==> src/rtl/pipe_pkg.sv <==
// Shared definitions for the instruction fetch path.
package pipe_pkg;

  localparam logic [31:0] NOP_INSTR        = 32'h0000_0013;
  localparam logic [31:0] DEFAULT_RESET_PC = 32'h0000_0000;

  typedef enum logic [1:0] {
    F_REQ  = 2'd0,
    F_WAIT = 2'd1,
    F_DROP = 2'd2
  } fetch_state_t;

  typedef struct packed {
    logic [31:0] pc;
    logic [31:0] instr;
  } fetch_entry_t;

endpackage

==> src/rtl/fetch_buf.sv <==
// Two-entry {pc, instr} FIFO between instruction memory and decode.
// Used only when fetch_unit is built with FETCH_BUF_EN.
module fetch_buf
  import pipe_pkg::*;
#(
  parameter logic [31:0] RESET_PC = DEFAULT_RESET_PC
) (
  input  logic         clk,
  input  logic         rst,
  input  logic         flush,
  input  logic         push,
  input  fetch_entry_t push_data,
  input  logic         pop,
  output fetch_entry_t head,
  output logic [1:0]   count
);

  fetch_entry_t mem [2];
  logic         wr_ptr;
  logic         rd_ptr;
  logic         do_push;
  logic         do_pop;

  assign do_push = push && (count != 2'd2);
  assign do_pop  = pop && (count != 2'd0);
  assign head    = mem[rd_ptr];

  // Pointer, occupancy and storage update; flush drops all entries at once.
  always_ff @(posedge clk or posedge rst) begin
    if (rst) begin
      wr_ptr <= 1'b0;
      rd_ptr <= 1'b0;
      count  <= 2'd0;
      for (int i = 0; i < 2; i++) begin
        mem[i] <= '{pc: RESET_PC, instr: NOP_INSTR};
      end
    end else if (flush) begin
      wr_ptr <= 1'b0;
      rd_ptr <= 1'b0;
      count  <= 2'd0;
    end else begin
      if (do_push) begin
        mem[wr_ptr] <= push_data;
        wr_ptr      <= ~wr_ptr;
      end
      if (do_pop) begin
        rd_ptr <= ~rd_ptr;
      end
      case ({do_push, do_pop})
        2'b10:   count <= count + 2'd1;
        2'b01:   count <= count - 2'd1;
        default: count <= count;
      endcase
    end
  end

endmodule

==> src/rtl/fetch_unit.sv <==
// Instruction fetch unit: one outstanding request, redirect flush, stall hold.
// Define FETCH_BUF_EN to place a 2-entry FIFO (fetch_buf) in front of decode;
// otherwise a single output register holds the presented instruction.
//
// state  | meaning
// F_REQ  | request may be issued (when capture room exists)
// F_WAIT | request accepted, waiting for imem_rvalid
// F_DROP | request was flushed by redirect, discard its response
module fetch_unit #(
  parameter logic [31:0] RESET_PC = pipe_pkg::DEFAULT_RESET_PC
) (
  input  logic        clk,
  input  logic        rst,
  output logic        imem_req,
  output logic [31:0] imem_addr,
  input  logic        imem_ready,
  input  logic        imem_rvalid,
  input  logic [31:0] imem_rdata,
  input  logic        stall_in,
  input  logic        redirect_en,
  input  logic [31:0] redirect_pc,
  output logic [31:0] instr_out,
  output logic [31:0] pc_out,
  output logic        instr_valid
);
  import pipe_pkg::*;

  fetch_state_t state;
  logic [31:0]  pc;
  logic         room;
  logic         present;
  logic         consume;
  logic         hs;
  logic         capture;

  // Reset gates the request so nothing is offered to memory while rst is high.
  assign imem_addr = pc;
  assign imem_req  = !rst && (state == F_REQ) && room;
  assign hs        = imem_req && imem_ready;
  assign capture   = (state == F_WAIT) && imem_rvalid && !redirect_en;
  assign consume   = present && !stall_in;

`ifdef FETCH_BUF_EN
  fetch_entry_t head;
  fetch_entry_t push_data;
  logic [1:0]   count;
  logic         outstanding;

  assign outstanding = (state == F_WAIT);
  assign room        = (({1'b0, count} + {2'b00, outstanding}) < 3'd2);
  assign present     = (count != 2'd0);
  assign push_data   = '{pc: pc, instr: imem_rdata};

  fetch_buf #(.RESET_PC(RESET_PC)) u_fetch_buf (
    .clk       (clk),
    .rst       (rst),
    .flush     (redirect_en),
    .push      (capture),
    .push_data (push_data),
    .pop       (consume),
    .head      (head),
    .count     (count)
  );

  assign instr_valid = present;
  assign instr_out   = present ? head.instr : NOP_INSTR;
  assign pc_out      = head.pc;
`else
  logic [31:0] instr_q;
  logic [31:0] pc_q;
  logic        valid_q;

  assign present     = valid_q;
  assign room        = !valid_q || consume;
  assign instr_valid = valid_q;
  assign instr_out   = instr_q;
  assign pc_out      = pc_q;

  // Output register: flush on redirect, load on capture, clear on consume.
  always_ff @(posedge clk or posedge rst) begin
    if (rst) begin
      instr_q <= NOP_INSTR;
      pc_q    <= RESET_PC;
      valid_q <= 1'b0;
    end else if (redirect_en) begin
      instr_q <= NOP_INSTR;
      valid_q <= 1'b0;
    end else if (capture) begin
      instr_q <= imem_rdata;
      pc_q    <= pc;
      valid_q <= 1'b1;
    end else if (consume) begin
      instr_q <= NOP_INSTR;
      valid_q <= 1'b0;
    end
  end
`endif

  // Fetch FSM and PC. A redirect whose stale response is still in flight
  // (accepted now, or waiting without rvalid this cycle) must go to F_DROP.
  always_ff @(posedge clk or posedge rst) begin
    if (rst) begin
      state <= F_REQ;
      pc    <= RESET_PC;
    end else if (redirect_en) begin
      pc <= redirect_pc;
      if (hs || ((state == F_WAIT) && !imem_rvalid) ||
          ((state == F_DROP) && !imem_rvalid)) begin
        state <= F_DROP;
      end else begin
        state <= F_REQ;
      end
    end else begin
      case (state)
        F_REQ: begin
          if (hs) state <= F_WAIT;
        end
        F_WAIT: begin
          if (imem_rvalid) begin
            state <= F_REQ;
            pc    <= pc + 32'd4;
          end
        end
        F_DROP: begin
          if (imem_rvalid) state <= F_REQ;
        end
        default: state <= F_REQ;
      endcase
    end
  end

endmodule

==> config.mk <==
export PLATFORM = asap7
export DESIGN_NAME = fetch_unit
export DESIGN_NICKNAME = d
export VERILOG_FILES = /design/src/rtl/pipe_pkg.sv /design/src/rtl/fetch_buf.sv /design/src/rtl/fetch_unit.sv
export SDC_FILE = /design/constraint.sdc
export NUM_CORES = 1
export LEC_CHECK = 0
export ABC_AREA = 1
export BUFFER_PORTS_ARGS = -buffer_cell BUFx2_ASAP7_75t_R
export CAP_MARGIN = 20
export CORE_UTILIZATION = 57
export CORNER = TC
export DETAILED_ROUTE_END_ITERATION = 6
export PLACE_DENSITY = 0.86
export SYNTH_ARGS = -nofsm -noshare
export SYNTH_HDL_FRONTEND = slang
export SYNTH_SLANG_ARGS = --single-unit
==> constraint.sdc <==
# times in ps, capacitances in fF
create_clock -name clk -period 1990 [get_ports clk]
set_input_delay 398 -clock clk [delete_from_list [all_inputs] [get_ports clk]]
set_output_delay 398 -clock clk [all_outputs]
set_load 0.5 [all_outputs]
==> key figures, run 1 <==
Power and ir drop
  – Peak supply drop: 0.607 mV
  – Static leakage: around 0.067 µW
  – Power per cell area: approximately 1200 nW/µm²

Worst setup path
  – Required @ worst endpoint: between 1500 and 2000 ps
  – Worst EP arrival: between 500 and 600 ps
  – Slowest-stage cell, CP: OA211x2
  – Worst-path cell chain: BUFx2, INVx3, OA211x2, BUFx2
  – Crit path max fanout: 28
  – Crit end category: output port
  – Crit-path max cell delay: roughly 63 ps
  – Reg2Reg Launch Point: state[0]
  – Most used cell, CP: BUFx2
  – Flop2flop setup slack: about 1600 ps
  – Crit path from: rst
  – Critical path startpoint category: primary input
  – WS Path Type: in2out

Timing
  – Max Fclk: between 1000 and 1500 MHz
  – Max-slew violation count: 0
  – Clock Skews: 4.70 ps
  – Worst-Margin Slew: between 200 and 300 ps
  – Post-Route Setup TNS: 0 ps
  – Fin crit share: 0.469
  – Max-slew headroom: 0.195
  – RSZ-0062 raised after global routing: no
  – Final Setup Violations: 0
  – Final Hold Viols: 0
  – Fin crit period: roughly 930 ps

Global route
  – First-pass GRT wire length: 2.76 mm
  – GRT Resource Usage Total: 0.112
  – Largest net degree at the start of global routing: 74
  – GRT overflow: 0
  – Vias in the first global route: roughly 5600

Job
  – Max cap viols: 0

Die
  – Num rows: 43
  – Core footprint: 136 µm²
  – Die width: around 14 µm
  – I/O Pins: ~170
  – Die Area: 190 µm²
  – Die H: roughly 14 µm
  – Starting Density: 0.581

Logic synthesis
  – Xor and xnor area share after synthesis: 0.00812
  – Yosys top cell area share: 0.475
  – Syn_area_per_cell: around 0.14 µm²
  – Ys async rst share: 1.00
  – Largest family of logic cells by synthesized area: simple AND/OR/NAND/NOR gates
  – Post-synthesis adder-cell area fraction: 0
  – Cell variety after synth: 34
  – Sequential-to-total area share from yosys stat: 0.475
  – Syn. warnings: 1
  – Ys flop type: DFFASRHQNx1
  – Simple-Gate Fraction of Synth Area: 0.221
  – Post-synthesis compound-gate area fraction: 0.204
  – #FFs+latches synth: approximately 100
  – Synth area leader: DFFASRHQNx1
  – Mapped Area: around 79 µm²
  – Area contributors post-synth: DFFASRHQNx1 (47%), NOR2x1 (7.7%), AO21x1 (6.2%)
  – Mapped Cells: roughly 570

Clock network
  – Setup bufs post-CTS: 0
  – Root buf cell: BUFx4
  – CTS sink cnt: 99
  – CTS clk-pin slew, worst paths: between 20 and 30 ps
  – Clock Latency Late Sink: 67 ps
  – CTS tree: done
  – H-tree lvl count: 3
  – Post_cts resized: 0
  – CTS Buf Count: 9
  – Max clock buf depth: 2
  – Hold buffers post-CTS: 0

Detailed routing
  – Avg WL per Cell: 1.92 µm
  – # DRC: 0
  – Via/cell ratio: around 6.6
  – Final wirelength: about 1.8 mm
  – DRT iter0 DRCs: 115
  – Total number of vias: 5996
  – Antenna-violating nets left: 0
  – First-pass DRT Iterations: 3

Placement
  – Gpl congestion: 0.575
  – Port Buffers: between 150 and 200
  – DPL Wire Length: 1.32 mm
  – Placed Instances: between 800 and 900

Layout
  – Most frequent cells in the layout: BUFx2 (167), INVx1 (106), DFFASRHQNx1 (99), TIEHIx1 (99), NOR2x1 (70)
  – Diode count: 0
  – Share of cells above drive strength 1: 0.321
  – Commonest non-fill, non-tap cell in the layout: BUFx2
  – Fin nets: around 890
  – Post-Layout Cell Count: 915
  – Area growth syn-to-layout: 24.2%

Hold path
  – HP Start: instr_out[4]
  – Worst hold path class: reg2reg

Status
  – Status: finished clean
## synth_stat cells, types with 3 or more instances
cell type / number
AND2x2: 21
AND3x1: 5
AO21x1: 56
AO22x1: 9
AO22x2: 25
AOI21x1: 17
AOI22x1: 10
BUFx2: 10
BUFx3: 6
BUFx4f: 3
BUFx6f: 4
DFFASRHQNx1: 99
INVx1: 107
INVx2: 6
NAND2x1: 54
NAND2x2: 3
NAND3x1: 8
NOR2x1: 70
NOR2x2: 5
OA21x2: 8
OAI21x1: 15
OR3x1: 10
XOR2x2: 4
## layout make-up
| type | instances | area (µm²) |
|---|---|---|
| Fill cell | 734 | 37.8 |
| Sequential cell | 99 | 37.5 |
| Multi-Input combinational cell | 331 | 34.2 |
| Timing Repair Buffer | 170 | 12.8 |
| Inverter | 114 | 5.13 |
| Tie cell | 99 | 4.33 |
| Tap cell | 86 | 2.51 |
| Clock buffer | 11 | 1.33 |
| Clock inverter | 5 | 0.408 |
## per-stage QoR
step,hold WS [ps],utilization,total power [µW],instance area (µm²),setup WS [ps]
floorplan,54.9,-,76.9,83.3,775
global placement,57.3,0.706,88.8,96.0,1061
detailed placement,58.0,0.706,89.3,96.0,1059
CTS,56.8,0.719,122,97.8,1059
global route,58.2,0.722,126,98.2,1050
finish,56.6,0.722,122,98.2,1058
## power by group
part           switching, µW  total, µW  internal, µW
Combinational           16.6       32.2          15.6
Sequential              5.19       55.7          50.5
Clock                   20.3       33.9          13.6
Total                   42.1        122          79.7
## flip-flops by register name (all words and copies together) (netlist names)
signal and flops:
imem_addr 32, instr_out 32, instr_valid 1, pc_out 32
state 2
## path summary, 6_finish.rpt
check,to,depth (start not counted)
setup / recovery,imem_req,4
hold / removal,instr_out[4],1
max in group asynchronous,instr_out[4],3
setup reg to reg,imem_addr[19],9
min in group asynchronous,instr_out[3],2
hold reg to reg,instr_out[4],1
## routing by layer
metal	up-vias	routed length [µm]	track usage
M1	2203	-	-
M2	3259	595	0.254
M3	434	874	0.224
M4	100	202	0.0360
M5	0	79	0.0400
M6	0	0	0
M7	-	0	0
## worst max-delay path: cells and delay by family
family | cells | cell delay, ps
AOI/OAI and AO/OA | 1 | 63
buffers and inverters | 3 | 67
## logic make-up after synthesis
kind of cell / count (synthesis)
AO/OA/AOI/OAI: 143
other: 1
flip-flops: 99
buffers and inverters: 137
XOR/XNOR: 4
AND/OR/NAND/NOR: 184
Power figures use the tool's default switching activity.
==> inputs of run 2 (changes only) <==
CORE_UTILIZATION = 54   (was 57)
PLACE_DENSITY = 0.82   (was 0.86)
clock period = 980 ps   (was 1990 ps; I/O delays follow)
==> run 2 against run 1 <==
  * Routed wire length shrank 0.68%
  * Hold slack lost 0.86 ps
  * Setup slack lost 630 ps
  * First-iteration DRC count grew 6.1%
  * Via count shrank 0.50%
  * Highest routed layer unchanged
==> key figures, run 2 (same netlist as run 1, synthesis figures left out) <==
Worst setup path
  – CP bufs+invs: 3
  – Crit path max fanout: 48
  – Most used cell, CP: BUFx2
  – Crit end category: output port
  – Required @ worst endpoint: approximately 780 ps
  – Slowest-stage cell, CP: OA211x2
  – Worst EP arrival: ~360 ps
  – Crit-path max cell delay: around 74 ps
  – Worst-path cell chain: BUFx2, INVx3, OA211x2, BUFx2
  – Critical path startpoint category: primary input
  – Delay-heaviest family, CP: buffers and inverters
  – WS Path Type: in2out

Layout
  – Post-Layout Cell Count: 916
  – Fin nets: just under 900
  – Commonest non-fill, non-tap cell in the layout: BUFx2
  – Diode count: 0
  – Most frequent cells in the layout: BUFx2 (168), INVx1 (106), DFFASRHQNx1 (99), TIEHIx1 (99), NOR2x1 (70)
  – Area growth syn-to-layout: 24.0%
  – Post-route cell area: 98.0 µm²
  – Share of cells above drive strength 1: 0.320

Detailed routing
  – Total number of vias: 5966
  – M3 wire len: around 860 µm
  – Via/cell ratio: 6.51
  – DRT M2 WL: slightly below 600 µm
  – Routed wl M4: roughly 200 µm
  – # DRC: 0
  – Avg WL per Cell: 1.90 µm
  – Antenna-violating nets left: 0
  – First-pass DRT Iterations: 4
  – Final wirelength: 1.74 mm
  – DRT iter0 DRCs: 122

Die
  – Starting Density: 0.552
  – Die Area: between 150 and 200 µm²
  – Core footprint: approximately 140 µm²
  – Num rows: between 40 and 50
  – I/O Pins: between 150 and 200
  – Die H: approximately 14 µm
  – Die width: around 14 µm

Global route
  – Vias in the first global route: between 5000 and 6000
  – First-pass GRT wire length: about 2.7 mm
  – Largest net degree at the start of global routing: 73
  – GRT Resource Usage Total: 0.109
  – GRT overflow: 0

Power and ir drop
  – Psw: between 80 and 90 µW
  – Combinational Power Share: 0.260
  – Peak supply drop: 0.786 mV
  – Power per cell area: roughly 2600 nW/µm²
  – Reg power frac: 0.450
  – Static leakage: 0.0659 µW
  – Clk pwr share: 0.291
  – Int Pwr: between 150 and 200 µW
  – Power Total: 252 µW
  – Sw Ratio: 0.331

Clock network
  – CTS tree: done
  – Root buf cell: BUFx4
  – CTS clk-pin slew, worst paths: 27 ps
  – Max clock buf depth: 2
  – CTS Buf Count: 9
  – CTS sink cnt: between 90 and 100
  – Post_cts resized: 0
  – Setup bufs post-CTS: 0
  – H-tree lvl count: 3
  – Clock Latency Late Sink: between 60 and 70 ps
  – Hold buffers post-CTS: 0

Timing
  – Max Fclk: approximately 1800 MHz
  – Fin crit period: ~550 ps
  – Fin crit share: 0.563
  – Max-slew headroom: 0.188
  – Worst-Margin Slew: 260 ps
  – Final Setup Violations: 0
  – RSZ-0062 raised after global routing: no
  – Final Hold Viols: 0
  – Post-Route Setup TNS: 0 ps
  – Max-slew violation count: 0
  – Clock Skews: 5.10 ps

Placement
  – DPL Wire Length: ~1.3 mm
  – Placed Area: ~96 µm²
  – Placed Instances: 900
  – Port Buffers: between 150 and 200
  – Gpl congestion: ~0.64

Job
  – Max cap viols: 0

Status
  – Status: finished clean

Hold path
  – Worst hold path class: reg2reg
-- run 2: cell count changes in the layout (fill, tap and decap cells not counted) --
cell,delta
BUFx2,+1
BUFx24,-1
BUFx8,+2
INVx3,-3
INVx5,+1
INVx6,-1
-- run 2: area by class of cell --
| class | instances | area [µm²] |
|---|---|---|
| clock buffers | 14 | 1.75 |
| clock inverters | 2 | 0.175 |
| fillers | 751 | 45.1 |
| inverters | 114 | 5.13 |
| multi-input cells | 331 | 34.2 |
| flip-flops and latches | 99 | 37.5 |
| well taps | 88 | 2.57 |
| tie cells | 99 | 4.33 |
| repair buffers | 169 | 12.3 |
-- run 2: stage by stage --
step,hold WS [ps],setup WS [ps],util
after CTS,56.1,422,0.685
after global routing,57.5,415,0.685
after detailed placement,57.2,399,0.672
after floorplan,54.9,169,-
final,55.7,429,0.685
after global placement,56.9,408,0.672
-- run 2: worst paths after layout --
path / start / endpoint / slack [ps] / cells past startpoint
setup reg to reg: state[0] / imem_addr[28] / 608 / 8
hold reg to reg: instr_out[1] / instr_out[1] / 56 / 1
min in group asynchronous: rst / instr_out[27] / 155 / 2
setup / recovery: rst / imem_req / 429 / 4
max in group asynchronous: rst / instr_out[4] / 638 / 3
hold / removal: instr_out[1] / instr_out[1] / 56 / 1
-- run 2: worst register-to-register path: cells and delay by family, from the launching register on --
family | cells | stage delay [ps]
compound gates | 1 | 17
buf+inv | 2 | 93
flops | 1 | 73
simple gates | 5 | 172
-- run 2: per-layer routing --
metal,up-vias,GRT usage,share of wire
M3,418,0.222,0.49
M5,0,0.0401,0.047
M1,2201,-,-
M4,100,0.0306,0.12
M6,0,0,0
M2,3247,0.239,0.34
M7,-,0,0
-- run 2: power groups by stage --
stage / Clock [µW] / Combinational [µW] / Sequential [µW]
2_1_floorplan: 0 / 41.4 / 115
6_report: 73.1 / 65.4 / 113
4_1_cts: 73.7 / 65.7 / 113
3_3_place_gp: 0 / 64.8 / 116
3_5_place_dp: 0 / 65.4 / 116
5_1_grt: 77.1 / 69.6 / 114
==> inputs of run 3 (changes only) <==
ABC_AREA = 0   (was 1)
CORE_UTILIZATION = 53   (was 54)
clock period = 540 ps   (was 980 ps; I/O delays follow)
==> run 3 against run 2 <==
  * Combinational power is 130% higher
  * Synthesized area is 10% lower
  * Total power is 98% higher
  * Largest power group unchanged
  * Final area is 8.0% lower
==> key figures, run 3 <==
Timing
  – Post-Route Setup TNS: 0 ps
  – Final Setup Violations: 0
  – Fin crit share: 0.722
  – Final Hold Viols: 0
  – Clock Skews: 4.97 ps
  – Worst-Margin Slew: ~170 ps
  – Max-slew headroom: 0.456
  – Fin crit period: 390 ps
  – Max-slew violation count: 0
  – RSZ-0062 raised after global routing: no
  – Max Fclk: 2560 MHz

Layout
  – Fin nets: 807
  – Diode count: 0
  – # fillers: approximately 680
  – Most frequent cells in the layout: BUFx2 (167), INVx1 (104), DFFASRHQNx1 (99), TIEHIx1 (99), OR3x1 (52)
  – Post-Layout Cell Count: 825
  – Area of the multi-input gates: 26.9 µm²
  – Commonest non-fill, non-tap cell in the layout: BUFx2
  – Post-route cell area: 90.1 µm²
  – Share of cells above drive strength 1: 0.375
  – Reg area: around 38 µm²
  – Area growth syn-to-layout: 26.8%

Placement
  – Port Buffers: 167
  – Gpl congestion: 0.569
  – DPL Wire Length: roughly 1.2 mm
  – Placed Instances: about 800
  – Placed Area: just under 90 µm²

Logic synthesis
  – Yosys top cell area share: 0.528
  – Largest family of logic cells by synthesized area: compound AO/OA/AOI/OAI gates
  – Syn_area_per_cell: 0.147 µm²
  – Area contributors post-synth: DFFASRHQNx1 (53%), INVx1 (6.5%), OR3x1 (6.4%)
  – Syn. warnings: 1
  – Mapped Cells: between 400 and 500
  – Cell variety after synth: 26
  – Ys async rst share: 1.00
  – Post-synthesis compound-gate area fraction: 0.175
  – Sequential-to-total area share from yosys stat: 0.528
  – Ys flop type: DFFASRHQNx1
  – #FFs+latches synth: 99
  – Synth area leader: DFFASRHQNx1
  – Simple-Gate Fraction of Synth Area: 0.153
  – Commonest cells in the netlist: INVx1 (105), DFFASRHQNx1 (99), OR3x1 (52)
  – Mapped Area: approximately 70 µm²
  – Count leader, synth: INVx1
  – Xor and xnor area share after synthesis: 0.0506
  – Post-synthesis adder-cell area fraction: 0

Power and ir drop
  – Peak supply drop: approximately 2.3 mV
  – Power Total: approximately 500 µW
  – Static leakage: 0.0585 µW
  – Power per cell area: between 5000 and 6000 nW/µm²

Detailed routing
  – Final wirelength: ~1.6 mm
  – First-pass DRT Iterations: 4
  – DRT iter0 DRCs: about 120
  – # DRC: 0
  – Total number of vias: about 5500
  – Antenna-violating nets left: 0
  – Avg WL per Cell: about 1.9 µm
  – Via/cell ratio: about 6.7

Die
  – Die width: ~14 µm
  – Die Area: about 180 µm²
  – Die H: 13.6 µm
  – Core footprint: 131 µm²
  – Num rows: 42
  – I/O Pins: 168
  – Starting Density: 0.543

Clock network
  – CTS clk-pin slew, worst paths: around 29 ps
  – CTS sink cnt: 99
  – Max clock buf depth: 2
  – Clock Latency Late Sink: around 67 ps
  – Hold buffers post-CTS: 0
  – CTS Buf Count: 9
  – Root buf cell: BUFx4
  – CTS tree: done
  – Post_cts resized: 0
  – Setup bufs post-CTS: 0
  – H-tree lvl count: 3

Global route
  – Busiest layer in global routing: M2
  – M3 Use GR: 0.208
  – GRT Resource Usage Total: 0.106
  – GRT overflow: 0
  – Vias in the first global route: between 5000 and 6000
  – Global Route M2 Usage: 0.233
  – Routing usage on M4: 0.0420
  – First-pass GRT wire length: 2.50 mm
  – Largest net degree at the start of global routing: 69

Worst setup path
  – Critical path startpoint category: primary input
  – Crit path from: rst
  – Critical path capture point: imem_req
  – Cells on worst reg2reg path: 6
  – Worst EP arrival: 282 ps
  – Crit path max fanout: slightly above 50
  – Crit end category: output port
  – WS Path Type: in2out
  – Flop2flop setup slack: roughly 180 ps
  – Reg-to-reg endpoint: imem_addr[14]
  – Required @ worst endpoint: 432 ps
  – Reg2Reg Launch Point: state[1]

Job
  – Max cap viols: 0

Hold path
  – Worst hold path class: in2reg

Status
  – Status: finished clean
-- run 3: cell count changes after synthesis, sizes merged, moves of 22 or more --
cell,change
AO21,-30
NAND2,-55
NOR2,-74
OA21,+26
OR3,+42
XNOR2,+22
-- run 3: worst min path at each step --
stage | end | cells after the start | slack [ps] | startpoint
after floorplan | instr_out[0] | 1 | 58 | instr_out[0]
after global placement | instr_out[1] | 1 | 59 | instr_out[1]
final | instr_out[1] | 3 | 55 | imem_rdata[1]
after CTS | instr_out[1] | 3 | 55 | imem_rdata[1]
after global routing | instr_out[4] | 3 | 53 | imem_rdata[4]
after detailed placement | instr_out[1] | 1 | 60 | instr_out[1]
-- run 3: layout make-up --
type	count	area share
Clock buffer	10	0.0125
Inverter	105	0.0513
Sequential cell	99	0.416
Clock inverter	5	0.00501
Multi-Input combinational cell	250	0.298
Tie cell	99	0.0480
Tap cell	84	0.0272
Timing Repair Buffer	173	0.142
-- run 3: through the flow --
stage / util / worst slack, ps / hold WS, ps
final: 0.688 / 150 / 55.3
after global routing: 0.688 / 147 / 52.6
after CTS: 0.688 / 156 / 54.7
after floorplan: - / 113 / 57.5
after detailed placement: 0.676 / 137 / 60.0
after global placement: 0.676 / 145 / 59.4
-- run 3: worst max-delay path: stages --
cell    delay (ps)
BUFx2           18
INVx3           55
AND4x1          55
BUFx2           22
-- run 3: where the power goes --
group | internal [µW] | total (µW) | leakage [µW] | switching [µW]
sequential | 216 | 233 | 0.0165 | 16.4
clock | 42.9 | 116 | 0.00192 | 73.1
combinational | 82.4 | 150 | 0.0401 | 67.4
-- run 3: cell families after synthesis --
logic type      Yosys count
flops                    99
simple gates            118
other cells               1
xor+xnor                 22
buf+inv                 133
compound gates          110
-- run 3: routing by layer --
layer | routed length [µm] | share of wire
M2 | 527 | 0.33
M3 | 749 | 0.47
M4 | 234 | 0.15
M5 | 81 | 0.051
M6 | 0 | 0
M7 | 0 | 0
